[src/rtl/gold_support_scanner_pkg.sv]
// rtl/gold_support_scanner_pkg.sv - shared constants and scan state type for the gold support scanner
package gold_pkg;
    localparam int OBJECT_SIZE         = 32;
    localparam int SCREEN_BOTTOM       = 480;
    localparam int SUPPORT_MIN_DEF     = 4;
    localparam int DEBOUNCE_FRAMES_DEF = 2;

    typedef enum logic [1:0] {
        S_WAIT_SOF,
        S_ACCUM,
        S_EVAL
    } scan_state_t;

    function automatic logic [5:0] sat_inc6(input logic [5:0] v);
        return (v == 6'd63) ? v : v + 6'd1;
    endfunction
endpackage

[src/rtl/gold_support_scanner_if.sv]
// rtl/gold_support_scanner_if.sv - raster/sack inputs and support outputs of the scanner
interface gold_support_scanner_if;
    logic        startOfFrame;
    logic [10:0] pixelX;
    logic [10:0] pixelY;
    logic        dirt_dr;
    logic [10:0] goldTLX_a;
    logic [10:0] goldTLY_a;
    logic [10:0] goldTLX_b;
    logic [10:0] goldTLY_b;
    logic        can_fall_a;
    logic        can_fall_b;
    logic [5:0]  support_cnt_a;
    logic [5:0]  support_cnt_b;

    modport master (
        output startOfFrame, pixelX, pixelY, dirt_dr,
        output goldTLX_a, goldTLY_a, goldTLX_b, goldTLY_b,
        input  can_fall_a, can_fall_b, support_cnt_a, support_cnt_b
    );

    modport slave (
        input  startOfFrame, pixelX, pixelY, dirt_dr,
        input  goldTLX_a, goldTLY_a, goldTLX_b, goldTLY_b,
        output can_fall_a, can_fall_b, support_cnt_a, support_cnt_b
    );
endinterface

[src/rtl/gold_probe_counter.sv]
// rtl/gold_probe_counter.sv - per-sack probe-row dirt counter, debounce and support outputs
module gold_probe_counter
    import gold_pkg::*;
#(
    parameter int OBJECT_W        = OBJECT_SIZE,
    parameter int OBJECT_H        = OBJECT_SIZE,
    parameter int SUPPORT_MIN     = SUPPORT_MIN_DEF,
    parameter int DEBOUNCE_FRAMES = DEBOUNCE_FRAMES_DEF,
    parameter int SCREEN_BOTTOM   = gold_pkg::SCREEN_BOTTOM
) (
    input  logic        clk,
    input  logic        resetN,
    input  logic        snap_i,
    input  logic        accum_i,
    input  logic        eval_i,
    input  logic [10:0] pixel_x_i,
    input  logic [10:0] pixel_y_i,
    input  logic        dirt_i,
    input  logic [10:0] tlx_i,
    input  logic [10:0] tly_i,
    output logic        can_fall_o,
    output logic [5:0]  support_cnt_o
);
    localparam int DW = (DEBOUNCE_FRAMES < 2) ? 1 : $clog2(DEBOUNCE_FRAMES + 1);

    logic [10:0]   tlx_q, tly_q;
    logic [5:0]    acc_q;
    logic [DW-1:0] deb_q, deb_d;
    logic          can_fall_q;
    logic [5:0]    cnt_q;
    logic [11:0]   probe_y, x_lo, x_hi;
    logic          hit, floor_hit, unsupported;

    // 12-bit arithmetic so a probe row below the 11-bit raster reads as floor
    always_comb begin
        probe_y     = {1'b0, tly_q} + 12'(OBJECT_H);
        x_lo        = {1'b0, tlx_q};
        x_hi        = x_lo + 12'(OBJECT_W - 1);
        hit         = dirt_i && ({1'b0, pixel_y_i} == probe_y) &&
                      ({1'b0, pixel_x_i} >= x_lo) && ({1'b0, pixel_x_i} <= x_hi);
        floor_hit   = probe_y[11] || (probe_y >= 12'(SCREEN_BOTTOM));
        unsupported = ({1'b0, acc_q} < 7'(SUPPORT_MIN)) && !floor_hit;
        deb_d       = '0;
        if (unsupported) begin
            deb_d = (deb_q == DW'(DEBOUNCE_FRAMES)) ? deb_q : deb_q + 1'b1;
        end
    end

    always_ff @(posedge clk or negedge resetN) begin
        if (!resetN) begin
            tlx_q      <= '0;
            tly_q      <= '0;
            acc_q      <= '0;
            deb_q      <= '0;
            can_fall_q <= 1'b0;
            cnt_q      <= '0;
        end else begin
            if (snap_i) begin
                tlx_q <= tlx_i;
                tly_q <= tly_i;
                acc_q <= '0;
            end else if (accum_i && hit) begin
                acc_q <= sat_inc6(acc_q);
            end
            if (eval_i) begin
                deb_q      <= deb_d;
                can_fall_q <= (deb_d == DW'(DEBOUNCE_FRAMES));
                cnt_q      <= acc_q;
            end
        end
    end

    assign can_fall_o    = can_fall_q;
    assign support_cnt_o = cnt_q;
endmodule

[src/rtl/gold_support_scanner.sv]
// rtl/gold_support_scanner.sv - frame FSM driving two sack probe counters
module gold_support_scanner
    import gold_pkg::*;
#(
    parameter int OBJECT_W        = OBJECT_SIZE,
    parameter int OBJECT_H        = OBJECT_SIZE,
    parameter int SUPPORT_MIN     = SUPPORT_MIN_DEF,
    parameter int DEBOUNCE_FRAMES = DEBOUNCE_FRAMES_DEF,
    parameter int SCREEN_BOTTOM   = gold_pkg::SCREEN_BOTTOM
) (
    input  logic                   clk,
    input  logic                   resetN,
    gold_support_scanner_if.slave  bus
);
    scan_state_t state_q, state_d;
    logic        snap, accum, eval_s;

    always_ff @(posedge clk or negedge resetN) begin
        if (!resetN) state_q <= S_WAIT_SOF;
        else         state_q <= state_d;
    end

    // SOF during S_EVAL is not legal and is simply not looked at
    always_comb begin
        state_d = state_q;
        snap    = 1'b0;
        accum   = 1'b0;
        eval_s  = 1'b0;
        case (state_q)
            S_WAIT_SOF: begin
                snap = bus.startOfFrame;
                if (bus.startOfFrame) state_d = S_ACCUM;
            end
            S_ACCUM: begin
                accum = 1'b1;
                if (bus.startOfFrame) state_d = S_EVAL;
            end
            S_EVAL: begin
                snap    = 1'b1;
                eval_s  = 1'b1;
                state_d = S_ACCUM;
            end
            default: state_d = S_WAIT_SOF;
        endcase
    end

    gold_probe_counter #(
        .OBJECT_W(OBJECT_W), .OBJECT_H(OBJECT_H), .SUPPORT_MIN(SUPPORT_MIN),
        .DEBOUNCE_FRAMES(DEBOUNCE_FRAMES), .SCREEN_BOTTOM(SCREEN_BOTTOM)
    ) u_probe_a (
        .clk(clk), .resetN(resetN), .snap_i(snap), .accum_i(accum), .eval_i(eval_s),
        .pixel_x_i(bus.pixelX), .pixel_y_i(bus.pixelY), .dirt_i(bus.dirt_dr),
        .tlx_i(bus.goldTLX_a), .tly_i(bus.goldTLY_a),
        .can_fall_o(bus.can_fall_a), .support_cnt_o(bus.support_cnt_a)
    );

    gold_probe_counter #(
        .OBJECT_W(OBJECT_W), .OBJECT_H(OBJECT_H), .SUPPORT_MIN(SUPPORT_MIN),
        .DEBOUNCE_FRAMES(DEBOUNCE_FRAMES), .SCREEN_BOTTOM(SCREEN_BOTTOM)
    ) u_probe_b (
        .clk(clk), .resetN(resetN), .snap_i(snap), .accum_i(accum), .eval_i(eval_s),
        .pixel_x_i(bus.pixelX), .pixel_y_i(bus.pixelY), .dirt_i(bus.dirt_dr),
        .tlx_i(bus.goldTLX_b), .tly_i(bus.goldTLY_b),
        .can_fall_o(bus.can_fall_b), .support_cnt_o(bus.support_cnt_b)
    );
endmodule
[src/flat_wrapper.sv]
// flat-port wrapper written by rule: the top's interface ports become plain ports
module gold_support_scanner_flat import gold_pkg::*;
#(
    parameter int OBJECT_W        = OBJECT_SIZE,
    parameter int OBJECT_H        = OBJECT_SIZE,
    parameter int SUPPORT_MIN     = SUPPORT_MIN_DEF,
    parameter int DEBOUNCE_FRAMES = DEBOUNCE_FRAMES_DEF,
    parameter int SCREEN_BOTTOM   = gold_pkg::SCREEN_BOTTOM
)
  (clk, resetN, bus_startOfFrame, bus_pixelX, bus_pixelY, bus_dirt_dr, bus_goldTLX_a, bus_goldTLY_a, bus_goldTLX_b, bus_goldTLY_b, bus_can_fall_a, bus_can_fall_b, bus_support_cnt_a, bus_support_cnt_b);
  gold_support_scanner_if bus_i ();
  input  logic clk;
  input  logic resetN;
  input wire logic [$bits(bus_i.startOfFrame)-1:0] bus_startOfFrame;
  input wire logic [$bits(bus_i.pixelX)-1:0] bus_pixelX;
  input wire logic [$bits(bus_i.pixelY)-1:0] bus_pixelY;
  input wire logic [$bits(bus_i.dirt_dr)-1:0] bus_dirt_dr;
  input wire logic [$bits(bus_i.goldTLX_a)-1:0] bus_goldTLX_a;
  input wire logic [$bits(bus_i.goldTLY_a)-1:0] bus_goldTLY_a;
  input wire logic [$bits(bus_i.goldTLX_b)-1:0] bus_goldTLX_b;
  input wire logic [$bits(bus_i.goldTLY_b)-1:0] bus_goldTLY_b;
  output wire logic [$bits(bus_i.can_fall_a)-1:0] bus_can_fall_a;
  output wire logic [$bits(bus_i.can_fall_b)-1:0] bus_can_fall_b;
  output wire logic [$bits(bus_i.support_cnt_a)-1:0] bus_support_cnt_a;
  output wire logic [$bits(bus_i.support_cnt_b)-1:0] bus_support_cnt_b;
  assign bus_i.startOfFrame = bus_startOfFrame;
  assign bus_i.pixelX = bus_pixelX;
  assign bus_i.pixelY = bus_pixelY;
  assign bus_i.dirt_dr = bus_dirt_dr;
  assign bus_i.goldTLX_a = bus_goldTLX_a;
  assign bus_i.goldTLY_a = bus_goldTLY_a;
  assign bus_i.goldTLX_b = bus_goldTLX_b;
  assign bus_i.goldTLY_b = bus_goldTLY_b;
  assign bus_can_fall_a = bus_i.can_fall_a;
  assign bus_can_fall_b = bus_i.can_fall_b;
  assign bus_support_cnt_a = bus_i.support_cnt_a;
  assign bus_support_cnt_b = bus_i.support_cnt_b;
  gold_support_scanner #(.OBJECT_W(OBJECT_W), .OBJECT_H(OBJECT_H), .SUPPORT_MIN(SUPPORT_MIN), .DEBOUNCE_FRAMES(DEBOUNCE_FRAMES), .SCREEN_BOTTOM(SCREEN_BOTTOM)) u_core (.clk(clk), .resetN(resetN), .bus(bus_i));
endmodule
[config.mk]
export PLATFORM = asap7
export DESIGN_NAME = gold_support_scanner_flat
export DESIGN_NICKNAME = d
export VERILOG_FILES = /design/src/rtl/gold_support_scanner_pkg.sv /design/src/rtl/gold_support_scanner_if.sv /design/src/rtl/gold_probe_counter.sv /design/src/rtl/gold_support_scanner.sv /design/src/flat_wrapper.sv
export SDC_FILE = /design/constraint.sdc
export NUM_CORES = 1
export LEC_CHECK = 0
export ABC_AREA = 0
export BUFFER_PORTS_ARGS = -buffer_cell BUFx4_ASAP7_75t_R
export CAP_MARGIN = 30
export CORE_ASPECT_RATIO = 0.8
export CORE_MARGIN = 3
export CORE_UTILIZATION = 35
export CORNER = BC
export CTS_CLUSTER_SIZE = 8
export DETAILED_ROUTE_END_ITERATION = 10
export SETUP_SLACK_MARGIN = 15.0
export SLEW_MARGIN = 10
export SYNTH_ARGS = -nofsm -noshare
export SYNTH_HDL_FRONTEND = slang
export SYNTH_SLANG_ARGS = --single-unit
export TNS_END_PERCENT = 10
[constraint.sdc]
# times in ps, capacitances in fF
create_clock -name clk -period 360 [get_ports clk]
set_input_delay 36 -clock clk [delete_from_list [all_inputs] [get_ports clk]]
set_output_delay 36 -clock clk [all_outputs]
set_load 0.5 [all_outputs]
==> metrics, run 1 <==
Max Fanout on Critical Path=11; cts bufs inserted=9; worst skew pair latency=49 ps; clock network fraction of total power=9.9%; setup TNS=0 ps; max cap viols=0; global placement routability congestion=0.536; final slew viol count=0; critical path capture point type=flop; worst min-delay path category=in2reg; global-route wire length before repair=3110 µm; largest stage delay on the critical path=69 ps; number of port buffers=83; # Post-CTS Setup Buffers=0; RSZ-0062 raised after global routing=no; share of cells above drive strength 1=36.4%; worst relative slew slack=48.1%; post-route DRC violation count=0; final hold violations=0; final setup violating endpoints=0; drt first-iter violations=182; clk_skew=3.62 ps; die area=457 µm²; grt ovf=0; row count=49; vias in the first global route=5618; Final #Nets=827; Netlist Area Pre-Place=82.4 µm²; Worst Setup Start Kind=flop; status=finished, final reports clean; Tmin final=331 ps; Worst VDD drop=5.43 mV; WS Path Type=reg2reg; syn_area_per_cell=0.134 µm²; H-tree levels=3; Int Power=1.20 mW; chip height=19.7 µm; final WL=2030 µm; first-pass iteration count of the detailed router=4; largest net degree at the start of global routing=77; post-route ant nets=0; cell at the slowest stage of the critical path=DFFASRHQNx1; die width=23.2 µm; Lkg Pwr=51.8 nW; Reg clk slew, reported paths=20 ps; Initial Util=36.4%; Seq/Total Area, Yosys=34.0%; most common cell after layout, fill and taps aside=BUFx4; commonest cells after routing, fill and taps aside=BUFx4 (92), DFFASRHQNx1 (74), TIEHIx1 (74); sw frac=40.7%; drt via density=7.18; switching power=0.823 mW; power per cell area=21000 nW/µm²; Root Driver=BUFx4; async set or reset register ratio after synthesis=100%; Clock Path Buffers=2; Slew @ Worst Pin=166 ps; ratio of final minimum period to clock period=92.0%; Total GRT Usage=5.31%; HPWL Detailed=1570 µm; most frequent CP cell=AO21x1; f_max=3020 MHz; ys flop type=DFFASRHQNx1; TritonCTS clock tree=done; Area Overhead vs Synth=16.8%; hold slack=2.86 ps; Worst EP required=396 ps; Vias=6171; Gate Count Post-Synth=617; Yosys cell types=42; Ports=84; Syn. warnings=1; diode count=0; CP arrival=367 ps; Seq pwr share=32.3%; crit path cell chain=AND5x2 -> OR3x2 -> AND3x1 -> AO21x1 -> OA211x2 -> AOI221x1 -> AO21x1 -> OR4x1 -> NAND3x1; Sink Count=74; Comb power frac=57.8%; number of synthesized register bits=74; area of the core=226 µm²; routed length per instance=2.36 µm
==> repair_timing <==
action | CTS | global route
resized for setup | 0 | 0
hold buffers | 0 | 14
hold endpoints to repair | 0 | 14
==> layer usage <==
metal	vias up	GRT usage, %	routed length [µm]
M7	-	0	0
M6	0	0	0
M5	0	1.37	70
M4	65	3.22	265
M3	346	9.56	883
M2	3428	11.9	807
M1	2332	-	-
==> cells by family after synthesis <==
logic type | synth area share [%]
other cells | 0.0531
compound gates | 22.8
simple gates | 24.3
fa+ha+maj | 0.956
buf+inv | 7.56
xor+xnor | 10.3
flops | 34.0
==> cell usage after synthesis, types with 14 or more instances <==
library cell	n	share of area, %
DFFASRHQNx1	74	34
AO21x1	68	7.2
INVx1	55	2.9
NOR2x1	52	5.5
BUFx2	38	3.4
XNOR2x2	36	7.0
OA21x2	32	4.0
AND2x2	31	3.3
OR3x1	30	3.2
NAND2x1	23	2.4
AND3x1	20	2.1
XOR2x2	16	3.1
OR4x1	14	1.7
==> through the flow <==
stage | setup WS [ps] | instance area, µm² | total power, mW | utilization, % | std cells
6_report | 28.7 | 96.2 | 2.02 | 42.5 | 860
5_1_grt | 20.0 | 96.2 | 2.09 | 42.5 | 860
4_1_cts | 34.8 | 95.2 | 2.02 | 42.0 | 846
3_5_place_dp | 38.2 | 93.7 | 1.82 | 41.4 | 830
3_3_place_gp | 46.2 | 93.7 | 1.80 | 41.4 | 830
2_1_floorplan | 69.8 | 85.6 | 1.67 | - | 690
==> worst max-delay path: cells and delay by family (launching register included) <==
family | cells | cell delay (ps)
flip-flops | 1 | 69
AO/OA/AOI/OAI | 4 | 104
AND/OR/NAND/NOR | 5 | 139
==> power by group through the flow <==
stage               clock network, mW  logic (mW)  registers (mW)
floorplan                           0        1.11           0.562
global placement                    0        1.15           0.656
detailed placement                  0        1.16           0.659
CTS                             0.203        1.16           0.651
global route                    0.212        1.22           0.663
finish                          0.199        1.17           0.652
==> sequential cells by signal, indices dropped and copies added (netlist names) <==
signal                          count
u_core.u_probe_a.tlx_q             11
u_core.u_probe_a.tly_q             11
u_core.u_probe_b.tlx_q             11
u_core.u_probe_b.tly_q             11
u_core.u_probe_a.acc_q              6
u_core.u_probe_a.support_cnt_o      6
u_core.u_probe_b.acc_q              6
u_core.u_probe_b.support_cnt_o      6
u_core.state_q                      2
u_core.u_probe_a.deb_q              2
u_core.u_probe_b.deb_q              2
==> final timing paths <==
path / to / start / slack (ps) / cells after the start
worst min register to register: u_core.u_probe_b.support_cnt_o[4] / u_core.u_probe_b.support_cnt_o[4] / 49 / 2
worst min-delay path: u_core.u_probe_a.tly_q[6] / bus_goldTLY_a[6] / 3 / 2
worst max register to register: u_core.u_probe_b.acc_q[4] / u_core.u_probe_b.tlx_q[1] / 29 / 9
worst max-delay path: u_core.u_probe_b.acc_q[4] / u_core.u_probe_b.tlx_q[1] / 29 / 9
min in group asynchronous: u_core.u_probe_a.tlx_q[7] / resetN / 7 / 1
max in group asynchronous: u_core.u_probe_b.tly_q[10] / resetN / 310 / 1
==> layout make-up <==
type / count / area (µm²)
Tie cell: 74 / 3.24
Fill cell: 1135 / 130
Tap cell: 98 / 2.86
Clock buffer: 10 / 0.991
Timing Repair Buffer: 103 / 10.1
Inverter: 55 / 2.41
Clock inverter: 6 / 0.510
Multi-Input combinational cell: 440 / 48.1
Sequential cell: 74 / 28.1
(Power assumes the default switching activity.)
==> run 2, diff against run 1 <==
- ABC_AREA: 0 -> 1
==> run 2 against run 1 <==
Sequential cell count unchanged. Worst setup slack better by 33 ps. Final cell count up 18%. Via count up 3.1%. Power up 10%. Synthesized area up 12%. Critical path type unchanged. Core utilization up 0.38 points. Register-to-register slack better by 33 ps. Final area up 13%. Highest routed layer unchanged.
==> metrics, run 2 <==
switching power=1.05 mW; Seq/Total Area, Yosys=30.5%; routed length per instance=1.99 µm; post-route non-filler standard cell count=1018; TritonCTS clock tree=done; WS Path Type=reg2reg; die width=24.1 µm; Area Overhead vs Synth=18.4%; number of port buffers=83; Synth top area share=30.5%; Lkg Pwr=59.7 nW; Tmin final=299 ps; critical path capture point type=flop; max cap viols=0; Post-CTS Hold Buffers=26; commonest cells after routing, fill and taps aside=INVx1 (117), BUFx4 (92), AO21x1 (76); final WL=2020 µm; final hold violations=0; Clock Path Buffers=2; busiest grt layer=M2; Pwr Total=2.22 mW; drt first-iter violations=111; Gates resized, CTS repair=0; drt via density=6.25; number of synthesized register bits=74; ys flop type=DFFASRHQNx1; area of the core=254 µm²; Sink Count=74; ratio of final minimum period to clock period=83.0%; post-route ant nets=0; diode count=0; final slew viol count=0; worst min-delay path category=in2reg; Worst EP required=395 ps; Int Power=1.17 mW; die area=494 µm²; power per cell area=20400 nW/µm²; cts bufs inserted=9; final setup violating endpoints=0; most common cell after layout, fill and taps aside=INVx1; top cells by count, synth=INVx1 (118), AO21x1 (76), NOR2x1 (75); Reg clk slew, reported paths=20 ps; Vias=6363; Worst VDD drop=4.28 mV; post-synth top area cell=DFFASRHQNx1; Seq pwr share=24.8%; Netlist Area Pre-Place=91.9 µm²; setup TNS=0 ps; clock network fraction of total power=9.8%; Initial Util=36.2%; clk_skew=4.21 ps; chip height=20.5 µm; M2 usage in global routing=11.8%; M3 GRT Util=8.41%; worst skew pair latency=50 ps; worst relative slew slack=28.4%; global placement routability congestion=0.559; largest net degree at the start of global routing=75; HPWL Detailed=1630 µm; M4 Resource Use GR=2.62%; Max Fanout on Critical Path=10; syn_area_per_cell=0.126 µm²; grt ovf=0; sw frac=47.3%; Yosys cell types=37; Final #Nets=979; share of cells above drive strength 1=30.9%; CP arrival=334 ps; vias in the first global route=5913; Post-DP Area=105 µm²; async set or reset register ratio after synthesis=100%; Gate Count Post-Synth=732; Ports=84; count leader, synth=INVx1; RSZ-0062 raised after global routing=no; placed insts=970; # Post-CTS Setup Buffers=0; Comb power frac=65.4%; post-route DRC violation count=0; fin util=42.9%; H-tree levels=3; first-pass iteration count of the detailed router=2; hold slack=3.49 ps; global-route wire length before repair=3140 µm; Syn. warnings=1; setup ws final=61.2 ps; Setup WS pre-CTS=66.2 ps; Design Area, Final=109 µm²; fill count=1373; status=finished, final reports clean; row count=52; Root Driver=BUFx4; f_max=3350 MHz; Slew @ Worst Pin=229 ps; ranking of synthesized cells by area=DFFASRHQNx1 (31%), AO21x1 (7.2%), XOR2x2 (7.2%); Worst Setup Start Kind=flop; Total GRT Usage=4.99%
run 2: cell count changes after synthesis, moves of 18 or more:
cell / change
NOR2x1: +23
OAI21x1: +29
OA21x2: -24
AND2x2: +18
NAND2x1: +32
AOI21x1: +25
XNOR2x2: -27
XOR2x2: +25
OR3x1: -28
NAND3x1: +21
INVx1: +63
BUFx2: -21
run 2: cell type report:
class                   instances  area, µm²  area share, %
clock inverters                 6      0.802          0.737
multi-input cells             509       56.0           51.4
clock buffers                  10       1.09           1.00
tie cells                      74       3.24           2.97
repair buffers                119       11.2           10.3
inverters                     122       5.42           4.98
well taps                     104       3.03           2.79
flip-flops and latches         74       28.1           25.8
run 2: cell families after synthesis:
family                     synth area share [%]
and+or+nand+nor                            31.4
AOI/OAI and AO/OA                          20.0
buffers and inverters                      8.53
DFF                                        30.5
xor gates and xnor gates                   8.91
adders and majority gates                 0.571
other                                    0.0476
run 2: worst paths after layout:
kind / start / end / slack (ps) / depth (start not counted)
worst min register to register: u_core.u_probe_b.deb_q[0] / u_core.u_probe_b.deb_q[0] / 41 / 1
max in group asynchronous: resetN / u_core.u_probe_b.tlx_q[6] / 279 / 2
worst max-delay path: u_core.u_probe_b.tlx_q[1] / u_core.u_probe_b.acc_q[4] / 61 / 10
min in group asynchronous: resetN / u_core.u_probe_a.tlx_q[8] / 11 / 2
worst max register to register: u_core.u_probe_b.tlx_q[1] / u_core.u_probe_b.acc_q[4] / 61 / 10
worst min-delay path: bus_goldTLY_b[9] / u_core.u_probe_b.tly_q[9] / 3 / 2
run 2: power by group through the flow:
stage	Sequential, mW	Clock [mW]	Combinational [mW]
2_1_floorplan	0.512	0	1.38
3_3_place_gp	0.560	0	1.45
3_5_place_dp	0.561	0	1.45
4_1_cts	0.553	0.225	1.46
5_1_grt	0.562	0.233	1.53
6_report	0.552	0.217	1.45
run 2: per-layer routing:
| layer | vias up | wire length [µm] |
|---|---|---|
| M1 | 2613 | - |
| M2 | 3440 | 893 |
| M3 | 252 | 807 |
| M4 | 58 | 215 |
| M5 | 0 | 107 |
| M6 | 0 | 0 |
| M7 | - | 0 |
run 2: critical path, stage by stage (launching register included):
cell and delay (ps):
DFFASRHQNx1 68, NAND3x2 33, NOR2x2 19, XOR2x2 28, XOR2x1 19, NAND2x1 14, NOR2x2 14, NAND3x1 19
AOI21x1 31, AND2x2 28, NOR2x2 7
==> run 3, diff against run 2 <==
- clock period: 360 -> 250 ps (I/O delays scaled with it)
==> run 3 against run 2 <==
Final cell count is 11% higher. Via count increased by 8.0%. First-iteration DRC count fell by 35%. Routed wire length up 5.2%. Register-to-register slack worse by 80 ps. Clock skew down 0.18 ps. Hold slack got worse by 0.63 ps. The run now ends with setup timing unresolved. Die area is the same. Critical endpoint is now u_core.u_probe_a.acc_q[5]. Clock-buffer cell count stayed put. Non-clock buffer count is 114 higher. Core utilization up 3.9 points. Largest cell class unchanged. Power up 60%. Highest routed layer unchanged.
==> metrics, run 3 (synthesized netlist as in run 2, its figures left out) <==
vias in the first global route=6416; Final #Nets=1093; critical path capture point type=flop; Root Driver=BUFx4; Tmin final=269 ps; multi-input logic area=56.0 µm²; number of port buffers=83; Reg clk slew, reported paths=22 ps; diode count=0; power per cell area=29900 nW/µm²; commonest cells after routing, fill and taps aside=INVx1 (115), BUFx4 (92), BUFx3 (81); worst min-delay path category=in2reg; Max Fanout on Critical Path=6; Vias=6874; routed length per instance=1.88 µm; fin util=46.7%; final setup violating endpoints=12; f_max=3720 MHz; Area Overhead vs Synth=29.1%; drt first-iter violations=72; cts bufs inserted=9; failing checks=setup timing; Total GRT Usage=5.25%; Design Area, Final=119 µm²; row count=52; clk_skew=4.02 ps; status=complete, but fails checks; drt via density=6.07; post-route DRC violation count=0; WS Path Type=reg2reg; HPWL Detailed=1710 µm; final WL=2130 µm; grt ovf=0; largest net degree at the start of global routing=75; final hold violations=0; crit path cell chain=NAND3x1 -> NOR2x1 -> XOR2x2 -> XOR2x2 -> NAND2x1 -> INVx1 -> NAND2x1 -> NOR3x1 -> OAI21x1 -> BUFx6f -> NAND2x1 -> AOI21x1; area of the core=254 µm²; Sink Count=74; global-route wire length before repair=3320 µm; Post-DP Area=112 µm²; final slew viol count=0; CP arrival=304 ps; cell at the slowest stage of the critical path=DFFASRHQNx1; most frequent CP cell=NAND2x1; Clock Path Buffers=2; max cap viols=0; worst relative slew slack=43.8%; ratio of final minimum period to clock period=107%; RSZ-0062 raised after global routing=yes; worst skew pair latency=50 ps; global placement routability congestion=0.547; Lkg Pwr=68.8 nW; Seq. cell area=28.1 µm²; TritonCTS clock tree=done; share of cells above drive strength 1=38.7%; die width=24.1 µm; largest stage delay on the critical path=56 ps; H-tree levels=3; WP buf/inv=2; setup ws final=-18.7 ps; hold slack=2.85 ps; Worst EP required=285 ps; first-pass iteration count of the detailed router=3; CP delay by family, top=simple AND/OR/NAND/NOR gates; Slew @ Worst Pin=180 ps; fill count=1410; post-route ant nets=0; most common cell after layout, fill and taps aside=INVx1; die area=494 µm²; chip height=20.5 µm; Initial Util=36.2%; Worst Setup Start Kind=flop; Ports=84; Worst VDD drop=5.90 mV
## run 3: changes by cell type in the layout (fill, tap and decap cells not counted)
cell,change
INVx1,-2
BUFx3,+78
INVx4,+1
BUFx6f,+5
BUFx2,+31
INVx5,-1
INVx3,+1
INVx2,+1
## run 3: cell type report
type / count / share of cell area [%]
inverters: 122 / 4.61
well taps: 104 / 2.55
repair buffers: 233 / 17.7
multi-input cells: 509 / 47.2
clock buffers: 10 / 0.921
clock inverters: 6 / 0.663
tie cells: 74 / 2.73
flip-flops and latches: 74 / 23.6
## run 3: final timing paths
| kind | cells past startpoint | end | slack [ps] | from |
|---|---|---|---|---|
| min in group asynchronous | 2 | u_core.u_probe_a.tlx_q[9] | 7 | resetN |
| min | 3 | u_core.u_probe_a.tly_q[1] | 3 | bus_goldTLY_a[1] |
| min reg2reg | 1 | u_core.u_probe_b.deb_q[0] | 42 | u_core.u_probe_b.deb_q[0] |
| max | 12 | u_core.u_probe_a.acc_q[5] | -19 | u_core.u_probe_a.tlx_q[1] |
| max reg2reg | 12 | u_core.u_probe_a.acc_q[5] | -19 | u_core.u_probe_a.tlx_q[1] |
| max in group asynchronous | 2 | u_core.u_probe_b.tly_q[9] | 194 | resetN |
## run 3: timing repair
action | in CTS | in global routing
hold buffers | 48 | 15
gates resized for setup | 0 | 1
hold endpoints to repair | 48 | 15
setup buffers | 4 | 1
pin swaps | 7 | 3
endpoints found under the setup margin | 12 | 12
## run 3: per-stage QoR
step / worst slack (ps) / instances / setup TNS [ps] / total power [mW]
after detailed placement: -28.0 / 1048 / -234 / 3.21
after global routing: -30.2 / 1132 / -336 / 3.70
final: -18.7 / 1132 / -203 / 3.55
after global placement: -23.5 / 1048 / -199 / 3.20
after floorplan: -10.5 / 805 / -107 / 2.73
after CTS: -18.9 / 1116 / -197 / 3.56
## run 3: worst reg2reg max path, stage delays in order, from the launching register on
cell and delay (ps):
DFFASRHQNx1 56, NAND3x1 28, NOR2x1 21, XOR2x2 29, XOR2x2 20, NAND2x1 12, INVx1 8, NAND2x1 16
NOR3x1 13, OAI21x1 13, BUFx6f 16, NAND2x1 11, AOI21x1 9
## run 3: per-layer routing
metal	track usage, %	part of all wire, %	wire [µm]	up-vias
M7	0	0	0	-
M6	0	0	0	0
M5	1.91	5.2	111	0
M4	2.63	9.8	209	50
M3	8.84	41	869	227
M2	12.5	44	939	3756
M1	-	-	-	2841
## run 3: where the power goes
group,internal (mW),switching (mW),leakage [nW]
Sequential,0.583,0.142,8.10
Clock,0.123,0.194,1.29
Combinational,1.25,1.26,59.4
